===== src/rtl/uart_tx_arbiter.sv =====
// Round-robin arbiter sharing one uart transmitter between NUM_REQ byte producers.
// Define UART_ARB_LOCK_EN to add req_lock for multi-byte packets held by the current owner.
module uart_tx_arbiter #(
  parameter int NUM_REQ    = 4,
  parameter int START_TMO  = 64,
  parameter int GAP_CYCLES = 0
) (
  input  logic                       clk,
  input  logic                       rst_n,
  input  logic [NUM_REQ-1:0]         req,
  input  logic [8*NUM_REQ-1:0]       req_data,
`ifdef UART_ARB_LOCK_EN
  input  logic [NUM_REQ-1:0]         req_lock,
`endif
  output logic [NUM_REQ-1:0]         ack,
  output logic                       transmit,
  output logic [7:0]                 tx_byte,
  input  logic                       is_transmitting,
  output logic [$clog2(NUM_REQ)-1:0] owner,
  output logic                       busy,
  output logic                       start_err
);

  localparam int          OW = $clog2(NUM_REQ);
  localparam int          CW = ($clog2(START_TMO + 1) > 8) ? $clog2(START_TMO + 1) : 8;
  localparam int unsigned N  = NUM_REQ;

  typedef enum logic [2:0] {IDLE, LOAD, WAIT_START, WAIT_DONE, GAP} state_t;

  state_t        state;
  logic [CW-1:0] cnt;
  logic          lock_hold;
  logic          found;
  logic [OW-1:0] win;
  logic [OW-1:0] cand;

`ifdef UART_ARB_LOCK_EN
  assign lock_hold = req_lock[owner];
`else
  assign lock_hold = 1'b0;
`endif

  // Scan starts just after the last owner so the previous winner has lowest priority.
  always_comb begin
    found = 1'b0;
    win   = owner;
    cand  = owner;
    if (lock_hold) begin
      found = req[owner];
    end else begin
      for (int unsigned k = 1; k <= N; k++) begin
        cand = OW'((32'(owner) + k) % N);
        if (!found && req[cand]) begin
          found = 1'b1;
          win   = cand;
        end
      end
    end
  end

  always_ff @(posedge clk) begin
    if (!rst_n) begin
      state     <= IDLE;
      cnt       <= '0;
      ack       <= '0;
      transmit  <= 1'b0;
      tx_byte   <= '0;
      owner     <= OW'(NUM_REQ - 1);
      busy      <= 1'b0;
      start_err <= 1'b0;
    end else begin
      ack       <= '0;
      transmit  <= 1'b0;
      start_err <= 1'b0;
      case (state)
        IDLE: begin
          if (found && !is_transmitting) begin
            state    <= LOAD;
            transmit <= 1'b1;
            ack      <= NUM_REQ'(1) << win;
            tx_byte  <= req_data[8*win +: 8];
            owner    <= win;
            busy     <= 1'b1;
          end
        end
        LOAD: begin
          state <= WAIT_START;
          cnt   <= CW'(1);
        end
        // cnt starts at 1 so start_err lands exactly START_TMO cycles after transmit.
        WAIT_START: begin
          if (is_transmitting) begin
            state <= WAIT_DONE;
          end else if (cnt == CW'(START_TMO - 1)) begin
            state     <= IDLE;
            busy      <= 1'b0;
            start_err <= 1'b1;
          end else begin
            cnt <= cnt + CW'(1);
          end
        end
        WAIT_DONE: begin
          if (!is_transmitting) begin
            if (GAP_CYCLES > 0) begin
              state <= GAP;
              cnt   <= CW'(GAP_CYCLES);
            end else begin
              state <= IDLE;
              busy  <= 1'b0;
            end
          end
        end
        GAP: begin
          if (cnt == CW'(1)) begin
            state <= IDLE;
            busy  <= 1'b0;
          end else begin
            cnt <= cnt - CW'(1);
          end
        end
        default: begin
          state <= IDLE;
          busy  <= 1'b0;
        end
      endcase
    end
  end

endmodule

===== config.mk =====
export PLATFORM = ihp-sg13g2
export DESIGN_NAME = uart_tx_arbiter
export DESIGN_NICKNAME = d
export VERILOG_FILES = /design/src/rtl/uart_tx_arbiter.sv
export SDC_FILE = /design/constraint.sdc
export NUM_CORES = 1
export LEC_CHECK = 0
export ABC_AREA = 1
export ABC_CLOCK_PERIOD_IN_PS = 1300
export BUFFER_PORTS_ARGS = -buffer_cell sg13g2_buf_2
export CAP_MARGIN = 0
export CORE_MARGIN = 25
export CORE_UTILIZATION = 42
export DETAILED_ROUTE_END_ITERATION = 8
export GPL_TIMING_DRIVEN = 0
export PLACE_DENSITY_LB_ADDON = 0.15
export SLEW_MARGIN = 20
export SYNTH_ARGS = -nofsm -noshare
export SYNTH_HDL_FRONTEND = slang
export SYNTH_SLANG_ARGS = --single-unit

===== constraint.sdc =====
create_clock -name clk -period 1.3 [get_ports clk]
set_clock_uncertainty 0.2 [all_clocks]
set_input_delay 0.13 -clock clk [delete_from_list [all_inputs] [get_ports clk]]
set_output_delay 0.13 -clock clk [all_outputs]
set_load 0.05 [all_outputs]

==> results of run 1 <==
-- cell usage in the layout, fill, tap and decap left out, drive strengths merged --
cell / instances
a21oi: 19
and2: 1
buf: 127
dfrbpq: 27
dlygate4sd3: 2
inv: 21
nand2: 56
nand3: 34
nand4: 1
nor2: 24
nor2b: 5
nor3: 10
o21ai: 18
or2: 1
tiehi: 27
xnor2: 1
xor2: 2
-- final cells by class --
| class | instances | area (sq um) | area share |
|---|---|---|---|
| inverters | 20 | 134 | 0.0267 |
| plain buffers | 9 | 216 | 0.0429 |
| tie cells | 27 | 196 | 0.0389 |
| clock inverters | 1 | 5.44 | 0.00108 |
| multi-input cells | 172 | 1770 | 0.352 |
| clock buffers | 7 | 87.1 | 0.0173 |
| flip-flops and latches | 27 | 1330 | 0.264 |
| repair buffers | 113 | 1290 | 0.256 |
-- through the flow --
stage               std cells  TNS, ns  hold WS [ns]  instance area [sq um]
detailed placement        319   -12.15        0.0817                   4010
global placement          310    -4.27        0.0826                   3950
global route              376    -9.34        0.0221                   5040
finish                    376    -6.59        0.0184                   5040
CTS                       373    -5.07      0.000474                   4840
floorplan                 255    -2.72        0.0371                   3450
-- worst max-delay path, stage by stage (launching register included) --
cell,delay (ns)
dfrbpq_2,0.22
buf_16,0.08
buf_16,0.07
xor2_1,0.10
nand2_2,0.06
nand2_2,0.08
inv_1,0.05
o21ai_1,0.09
o21ai_1,0.16
nor2b_2,0.07
buf_8,0.09
buf_16,0.07
buf_8,0.08
o21ai_1,0.13
a21oi_2,0.05
-- registers in the layout (all words and copies together) (netlist names) --
| register | count |
|---|---|
| ack | 4 |
| busy | 1 |
| cnt | 8 |
| owner | 2 |
| start_err | 1 |
| state | 2 |
| transmit | 1 |
| tx_byte | 8 |
-- worst max-delay path by stage --
stage	slack, ns	end	cells past startpoint	startpoint
2_1_floorplan	-0.21	tx_byte[0]	13	owner[0]
3_3_place_gp	-0.29	tx_byte[0]	13	owner[0]
3_5_place_dp	-0.96	owner[0]	15	owner[0]
4_1_cts	-0.35	owner[0]	15	owner[0]
5_1_grt	-0.54	owner[0]	15	owner[0]
6_report	-0.42	tx_byte[1]	14	owner[0]
-- cell families (layout without fill, tap and decap cells) --
| kind of cell | count (synthesis) | in the layout | synth area share |
|---|---|---|---|
| and+or+nand+nor | 132 | 132 | 0.358 |
| AOI/OAI and AO/OA | 37 | 37 | 0.120 |
| buffers and inverters | 29 | 150 | 0.0984 |
| DFF | 27 | 27 | 0.407 |
| other | 1 | 27 | 0.00224 |
| xor gates and xnor gates | 3 | 3 | 0.0134 |
-- what timing repair did --
action / in CTS / in global routing
endpoints found under the setup margin: 25 / 25
setup buffers: 47 / 10
pin swaps: 23 / 29
gates resized for setup: 62 / 29
endpoints found under the hold margin: 4 / 0
hold buffers: 2 / 0
-- report_power, final --
group | switching, mW | internal (mW)
Clock | 0.185 | 0.162
Combinational | 2.20 | 2.18
Sequential | 0.0959 | 1.45
Total | 2.48 | 3.79
-- layer usage --
layer,up-vias,track usage,part of all wire
Metal1,1042,-,-
Metal2,834,0.150,0.56
Metal3,53,0.0859,0.41
Metal4,0,0,0.029
Metal5,-,0,0
==> summary.txt, run 1 <==
Status -> finished with violations
Failing checks -> setup timing
Crit path kind -> reg2reg
End of the worst hold path -> tx_byte[5]
Static leakage -> 182 nW
Nets -> 414
Drt wl/cell -> 22.4 um
Post-synthesis register bit count -> 27
Total Wirelength -> 8.42 mm
Crit start category -> flip-flop
Antenna violations before repair -> 0
Number of core rows -> 22
Setup-failing EPs final -> 25
Yosys warnings -> 1
Area grow syn2layout -> 55.2%
TritonCTS Buffers -> 5
Tapcell count -> 0
Fin crit share -> 1.32
Fmax -> 582 MHz
CTS tree -> built
Period minus WS final -> 1.72 ns
Post-Syn Instances -> 229
Vias -> 1929
Prevailing post-synth register cell -> dfrbpq_1
Vias in the first global route -> 1964
First-pass GRT wire length -> 12.6 mm
Setup WS pre-CTS -> -0.958 ns
Remaining DRCs -> 0
Cell Area, Synth -> 3250 sq um
DR iter-0 viols -> 90
Total power -> 6.27 mW
Root buf cell -> buf_4
Post-Route Utilization -> 0.693
Starting Density -> 0.447
Max Cap Viol -> 0
Worst vdd ir -> 9.47 mV
Pre-antenna DRT Iters -> 4
Die ar. -> 19000 sq um
CP endpoint kind -> flip-flop
DR vias/cell -> 5.13
I/O Buffers -> 55
Measured slew at the worst slew-check pin -> 0.228 ns
Horiz. Die Dim -> 138 um
Worst Hold Class -> in2reg
Final Hold Fails -> 0
Sink Count -> 27
Hold-critical path depth -> 4
Max-slew headroom -> 0.909
GRT overflow -> 0
Area share of the largest cell type after synthesis -> 0.407
Fin. max-slew vios -> 0
Largest net degree at the start of global routing -> 9
Final ANT Viol Nets -> 0
RSZ-0062 raised after global routing -> yes
Hpwl dp -> 5.89 mm
Synth area leader -> dfrbpq_1
CTS max path bufs -> 2
Most frequent cell after synthesis -> nand3_1
Depth of the CTS H-tree -> 2
Clk Latency, worst-skew pair -> 0.20 ns
Mean Syn Cell Area -> 14.2 sq um
Fillers -> 355
Metal4 routed WL -> 241 um
# diodes -> 0
R2R Setup Slk -> -0.42 ns
Min-delay src -> rst_n
CP arrival -> 1.60 ns
GRT Overall Usage -> 0.0573
Setup ws final -> -0.417 ns
DRT Metal2 WL -> 4.71 mm
Netlist cell types -> 26
Crit Reg-Reg Endpoint -> tx_byte[1]
Most common library cells after synthesis -> nand3_1, nand2_1, dfrbpq_1
GPL Wtd Cong -> 0.539
Pins over their fanout limit -> 0
Worst-case reg-to-reg path depth -> 14
Synth top area cells -> dfrbpq_1, nand3_1, nand2_2
Clock-pin slew on the worst setup and hold paths -> 0.05 ns
Die Height -> 138 um
Worst r2r src -> owner[0]
Metal3 Wirelength -> 3.46 mm
P per Cell Area -> 1250 nW/um^2
CP required -> 1.18 ns
Share of layout cells above drive strength 1 -> 0.484
I/O pins -> 56
Core Box Area -> 7260 sq um
CP Max Fanout -> 8
Seq/Total Area, Yosys -> 0.407
(Power assumes the default switching activity.)
==> run 2: changes to the inputs <==
--- a/config.mk
+++ b/config.mk
@@ -13,6 +13,7 @@
 export CORE_UTILIZATION = 42
 export DETAILED_ROUTE_END_ITERATION = 8
 export GPL_TIMING_DRIVEN = 0
+export HOLD_SLACK_MARGIN = 0.06
 export PLACE_DENSITY_LB_ADDON = 0.15
 export SLEW_MARGIN = 20
 export SYNTH_ARGS = -nofsm -noshare
==> run 2 against run 1 <==
The flow still finishes with violations (setup timing). Critical endpoint is now owner[0]. Worst hold slack improved by 0.051 ns. Total power rose by 2.4%. Count of clock-buffer cells in the layout did not move. Critical path type unchanged. Via count rose by 11%. Sequential share of layout area fell by 2.4 points.
==> summary.txt, run 2 (synthesis results as in run 1) <==
First-pass GRT wire length -> 14.5 mm (was 12.6 mm)
Vias in the first global route -> 2113 (was 1964)
CP required -> 1.19 ns (was 1.18 ns)
Final Hold Fails -> 0 (unchanged)
Hpwl dp -> 5.89 mm (unchanged)
Core Box Area -> 7260 sq um (unchanged)
Crit path kind -> reg2reg (unchanged)
CP endpoint kind -> flip-flop (unchanged)
Drt wl/cell -> 23.8 um (was 22.4 um)
Die ar. -> 19000 sq um (unchanged)
Nets -> 443 (was 414)
Depth of the CTS H-tree -> 2 (unchanged)
GRT overflow -> 0 (unchanged)
Pins over their fanout limit -> 0 (unchanged)
Max Cap Viol -> 0 (unchanged)
Vias -> 2138 (was 1929)
Setup ws final -> -0.415 ns (was -0.417 ns)
I/O pins -> 56 (unchanged)
CP peak stage delay -> 0.22 ns (about the same)
Tapcell count -> 0 (unchanged)
Total Wirelength -> 9.65 mm (was 8.42 mm)
Worst vdd ir -> 7.48 mV (was 9.47 mV)
GRT Overall Usage -> 0.0665 (was 0.0573)
TNS Setup -> -6.45 ns (was -6.59 ns)
Clock power share -> 0.054 (was 0.055)
Worst Hold Class -> in2reg (unchanged)
Area grow syn2layout -> 70.9% (was 55.2%)
CTS max path bufs -> 2 (unchanged)
Remaining DRCs -> 0 (unchanged)
Fillers -> 306 (was 355)
Failing checks -> setup timing (unchanged)
Period minus WS final -> 1.72 ns (about the same)
CP arrival -> 1.60 ns (about the same)
TritonCTS Buffers -> 5 (unchanged)
Max-slew headroom -> 0.899 (was 0.909)
Fin crit share -> 1.32 (about the same)
# diodes -> 0 (unchanged)
CP Max Fanout -> 8 (unchanged)
Crit start category -> flip-flop (unchanged)
Starting Density -> 0.447 (unchanged)
CTS tree -> built (unchanged)
Share of layout cells above drive strength 1 -> 0.440 (was 0.484)
Number of core rows -> 22 (unchanged)
GPL Wtd Cong -> 0.539 (unchanged)
Fmax -> 583 MHz (was 582 MHz)
RSZ-0062 raised after global routing -> yes (unchanged)
DR iter-0 viols -> 201 (was 90)
Antenna violations before repair -> 0 (unchanged)
Fin. max-slew vios -> 0 (unchanged)
Post-Route Utilization -> 0.764 (was 0.693)
I/O Buffers -> 55 (unchanged)
Clock-pin slew on the worst setup and hold paths -> 0.05 ns (about the same)
Largest net degree at the start of global routing -> 9 (unchanged)
Comb pwr share -> 0.705 (was 0.698)
Commonest cells after routing, fill and taps aside -> buf_2, nand2_2, buf_1 (unchanged)
Die Height -> 138 um (unchanged)
Int Pwr -> 3.84 mW (was 3.79 mW)
Status -> finished with violations (unchanged)
Critical path's top delay family -> buffers and inverters (unchanged)
Net switching fraction of the power -> 0.402 (was 0.396)
Horiz. Die Dim -> 138 um (unchanged)
DR vias/cell -> 5.28 (was 5.13)
Seq pwr share -> 0.240 (was 0.246)
Largest regs -> cnt (8), tx_byte (8), ack (4) (unchanged)
CP bufs+invs -> 7 (was 6)
CP Cell Sequence -> buf_16 -> buf_16 -> xor2_1 -> nand2_2 -> nand2_2 -> inv_2 -> o21ai_1 -> o21ai_1 -> nor2b_2 -> buf_8 -> buf_16 -> buf_16 -> buf_16 -> a21oi_2 -> o21ai_1 (was buf_16 -> buf_16 -> xor2_1 -> nand2_2 -> nand2_2 -> inv_1 -> o21ai_1 -> o21ai_1 -> nor2b_2 -> buf_8 -> buf_16 -> buf_8 -> o21ai_1 -> a21oi_2)
Sink Count -> 27 (unchanged)
Pre-antenna DRT Iters -> 4 (unchanged)
Switching power -> 2.58 mW (was 2.48 mW)
Most frequent CP cell -> buf_16
Root buf cell -> buf_4 (unchanged)
P per Cell Area -> 1160 nW/um^2 (was 1250 nW/um^2)
CP max-delay cell -> dfrbpq_2 (unchanged)
Static leakage -> 166 nW (was 182 nW)
Commonest non-fill, non-tap cell in the layout -> buf_2 (unchanged)
Setup-failing EPs final -> 25 (unchanged)
Final ANT Viol Nets -> 0 (unchanged)
Clk Latency, worst-skew pair -> 0.20 ns (about the same)
Measured slew at the worst slew-check pin -> 0.253 ns (was 0.228 ns)
run 2: changes by cell type in the layout (fill, tap and decap cells not counted), sizes merged:
cell / change
buf: -2
dlygate4sd2: +1
dlygate4sd3: +30
run 2: metrics by stage:
step / hold WS, ns / std cells / area [sq um] / setup slack (ns) / power (mW)
after floorplan: 0.0371 / 255 / 3450 / -0.215 / 3.68
final: 0.0694 / 405 / 5550 / -0.415 / 6.42
after CTS: 0.0634 / 404 / 5340 / -0.347 / 5.82
after detailed placement: 0.0817 / 319 / 4010 / -0.958 / 4.38
after global routing: 0.0680 / 405 / 5550 / -0.533 / 6.76
after global placement: 0.0826 / 310 / 3950 / -0.292 / 4.23
run 2: power by group through the flow:
stage | Clock [mW] | Combinational (mW) | Sequential, mW
after floorplan | 0 | 1.84 | 1.84
after CTS | 0.358 | 3.92 | 1.54
after global placement | 0 | 2.67 | 1.56
after detailed placement | 0 | 2.82 | 1.56
final | 0.349 | 4.53 | 1.54
after global routing | 0.386 | 4.82 | 1.56
run 2: worst reg2reg max path: cells and delay by family, from the launching register on:
kind / cells / stage delay [ns]
compound gates: 4 / 0.36
flops: 1 / 0.22
buf+inv: 7 / 0.49
simple gates: 3 / 0.22
xor+xnor: 1 / 0.10
run 2: layer usage:
metal	vias up	track usage	routed length (um)	share of wire
Metal5	-	0	0	0
Metal4	0	0.00562	533	0.055
Metal3	83	0.0887	3570	0.37
Metal2	954	0.183	5560	0.58
Metal1	1101	-	-	-
run 2: path summary, 6_finish.rpt:
path	startpoint	endpoint	slack [ns]	cells after the start
setup / recovery	owner[0]	owner[0]	-0.42	15
hold / removal	req_data[16]	tx_byte[0]	0.07	5
setup reg to reg	owner[0]	owner[0]	-0.42	15
hold reg to reg	busy	busy	0.11	2
run 2: what timing repair did:
action / CTS / global route
hold buffers: 33 / 0
cloned: 0 / 0
gates resized for setup: 62 / 29
setup endpoints to repair: 25 / 26
hold endpoints to repair: 20 / 0
pin swaps: 23 / 37
setup buffers: 47 / 8
run 2: final cells by class:
cell class              count  area, sq um  share of cell area
repair buffers            142         1790               0.323
multi-input cells         172         1770               0.320
flip-flops and latches     27         1330               0.240
plain buffers               9          216              0.0389
tie cells                  27          196              0.0353
inverters                  20          143              0.0258
clock buffers               7         87.1              0.0157
clock inverters             1         5.44            0.000981
==> run 3: changes to the inputs <==
--- a/config.mk
+++ b/config.mk
@@ -10,7 +10,7 @@
 export BUFFER_PORTS_ARGS = -buffer_cell sg13g2_buf_2
 export CAP_MARGIN = 0
 export CORE_MARGIN = 25
-export CORE_UTILIZATION = 42
+export CORE_UTILIZATION = 25
 export DETAILED_ROUTE_END_ITERATION = 8
 export GPL_TIMING_DRIVEN = 0
 export HOLD_SLACK_MARGIN = 0.06
==> run 3 against run 2 <==
The flow still finishes with violations (setup timing). Critical path type unchanged. Utilization down 31 points. First-iteration DRC count down 62%. Largest power group unchanged. Global-route usage down 1.9 points. Worst setup slack better by 0.031 ns. Combinational power down 2%. Largest cell class unchanged. Count of clock-buffer cells in the layout unchanged. Worst hold slack better by 0.0029 ns. Sequential cell count unchanged. Non-clock buffer count up 6. Fmax up 1.8%.
==> summary.txt, run 3 (synthesis results as in run 1) <==
Status -> finished with violations (unchanged)
Failing checks -> setup timing (unchanged)
Final ANT Viol Nets -> 0 (unchanged)
Static leakage -> 471 nW (was 166 nW)
Multi-input logic area -> 1770 sq um (about the same)
CTS max path bufs -> 2 (unchanged)
Final Hold Fails -> 0 (unchanged)
Fillers -> 779 (was 306)
Sink Count -> 27 (unchanged)
Worst vdd ir -> 12.0 mV (was 7.48 mV)
Metal3 Wirelength -> 3.70 mm (was 3.57 mm)
Max Cap Viol -> 0 (unchanged)
Fin crit share -> 1.30 (was 1.32)
Dpl cell area -> 4010 sq um (unchanged)
CP endpoint kind -> flip-flop (unchanged)
Total Wirelength -> 8.89 mm (was 9.65 mm)
Vias -> 1986 (was 2138)
TritonCTS Buffers -> 5 (unchanged)
GRT overflow -> 0 (unchanged)
Final Instance Area -> 5620 sq um (was 5550 sq um)
Commonest non-fill, non-tap cell in the layout -> buf_2 (unchanged)
Commonest cells after routing, fill and taps aside -> buf_2, nand2_2, buf_1 (unchanged)
DR iter-0 viols -> 76 (was 201)
Horiz. Die Dim -> 164 um (was 138 um)
CP required -> 1.18 ns (was 1.19 ns)
CP arrival -> 1.57 ns (was 1.60 ns)
Vias in the first global route -> 2204 (was 2113)
DR vias/cell -> 4.83 (was 5.28)
Setup-failing EPs final -> 25 (unchanged)
Fmax -> 594 MHz (was 583 MHz)
R2R Setup Slk -> -0.38 ns (was -0.42 ns)
Remaining DRCs -> 0 (unchanged)
Storage element area -> 1330 sq um (unchanged)
Clock-pin slew on the worst setup and hold paths -> 0.05 ns (about the same)
Crit start category -> flip-flop (unchanged)
Total power -> 6.34 mW (was 6.42 mW)
I/O Buffers -> 55 (unchanged)
P per Cell Area -> 1130 nW/um^2 (was 1160 nW/um^2)
Depth of the CTS H-tree -> 2 (unchanged)
Hold-critical path depth -> 5 (unchanged)
Root buf cell -> buf_4 (unchanged)
Core Box Area -> 12400 sq um (was 7260 sq um)
Worst-case reg-to-reg path depth -> 15 (unchanged)
Max-slew headroom -> 0.912 (was 0.899)
Drt wl/cell -> 21.6 um (was 23.8 um)
Starting Density -> 0.261 (was 0.447)
Pins over their fanout limit -> 0 (unchanged)
Die ar. -> 26900 sq um (was 19000 sq um)
CP Max Fanout -> 8 (unchanged)
Setup ws final -> -0.385 ns (was -0.415 ns)
Post-Route Utilization -> 0.453 (was 0.764)
Share of layout cells above drive strength 1 -> 0.445 (was 0.440)
Tapcell count -> 0 (unchanged)
CTS tree -> built (unchanged)
First-pass GRT wire length -> 14.2 mm (was 14.5 mm)
I/O pins -> 56 (unchanged)
Hpwl dp -> 6.40 mm (was 5.89 mm)
Die Height -> 164 um (was 138 um)
Period minus WS final -> 1.68 ns (was 1.72 ns)
Crit path kind -> reg2reg (unchanged)
Fin. max-slew vios -> 0 (unchanged)
Metal4 routed WL -> 147 um (was 533 um)
Pre-antenna DRT Iters -> 4 (unchanged)
Worst Hold Class -> in2reg (unchanged)
# diodes -> 0 (unchanged)
RSZ-0062 raised after global routing -> yes (unchanged)
GPL Wtd Cong -> 0.566 (was 0.539)
Largest net degree at the start of global routing -> 9 (unchanged)
Number of core rows -> 29 (was 22)
Measured slew at the worst slew-check pin -> 0.221 ns (was 0.253 ns)
DRT Metal2 WL -> 5.05 mm (was 5.56 mm)
Clk Latency, worst-skew pair -> 0.20 ns (about the same)
Nets -> 449 (was 443)
Worst hold slack -> 0.0723 ns (was 0.0694 ns)
Area grow syn2layout -> 73.2% (was 70.9%)
Largest regs -> cnt (8), tx_byte (8), ack (4) (unchanged)
Antenna violations before repair -> 0 (unchanged)
GRT Overall Usage -> 0.0471 (was 0.0665)
## run 3: worst max-delay path, cell delays in order (launching register included)
cell      delay (ns)
dfrbpq_2        0.22
buf_16          0.09
buf_16          0.07
xnor2_1         0.10
nand2_1         0.06
nand2_2         0.08
inv_2           0.03
o21ai_1         0.07
o21ai_1         0.16
nor2b_2         0.07
buf_8           0.09
buf_16          0.08
buf_16          0.07
buf_16          0.07
a21oi_2         0.05
o21ai_1         0.05
## run 3: repair_timing
| action | in CTS | in global routing |
|---|---|---|
| endpoints found under the setup margin | 25 | 27 |
| setup buffers | 53 | 5 |
| hold buffers | 34 | 0 |
| hold endpoints to repair | 20 | 0 |
| pin swaps | 34 | 29 |
| resized for setup | 71 | 23 |
## run 3: worst paths after layout
path / startpoint / end
hold reg to reg: cnt[2] / cnt[3]
hold / removal: req_data[22] / tx_byte[6]
setup / recovery: owner[0] / owner[0]
setup reg to reg: owner[0] / owner[0]
## run 3: cell type report
| class | count | share of cell area |
|---|---|---|
| Inverter | 20 | 0.0239 |
| Buffer | 9 | 0.0384 |
| Tie cell | 27 | 0.0349 |
| Multi-Input combinational cell | 172 | 0.314 |
| Timing Repair Buffer | 148 | 0.335 |
| Sequential cell | 27 | 0.237 |
| Clock buffer | 7 | 0.0155 |
| Clock inverter | 1 | 0.000968 |
## run 3: where the power goes
group	switching, mW	internal (mW)
registers	0.0968	1.45
clock network	0.186	0.162
logic	2.20	2.25
total	2.48	3.86
## run 3: through the flow
stage,worst slack [ns],TNS (ns),cells
after floorplan,-0.215,-2.72,255
after global placement,-0.299,-4.64,310
after detailed placement,-1.00,-12.81,319
after CTS,-0.370,-5.86,409
after global routing,-0.502,-8.60,411
final,-0.385,-5.83,411
## run 3: routing by layer
metal | track usage | part of all wire
Metal3 | 0.0705 | 0.42
Metal4 | 0 | 0.017
Metal2 | 0.124 | 0.57
Metal5 | 0 | 0
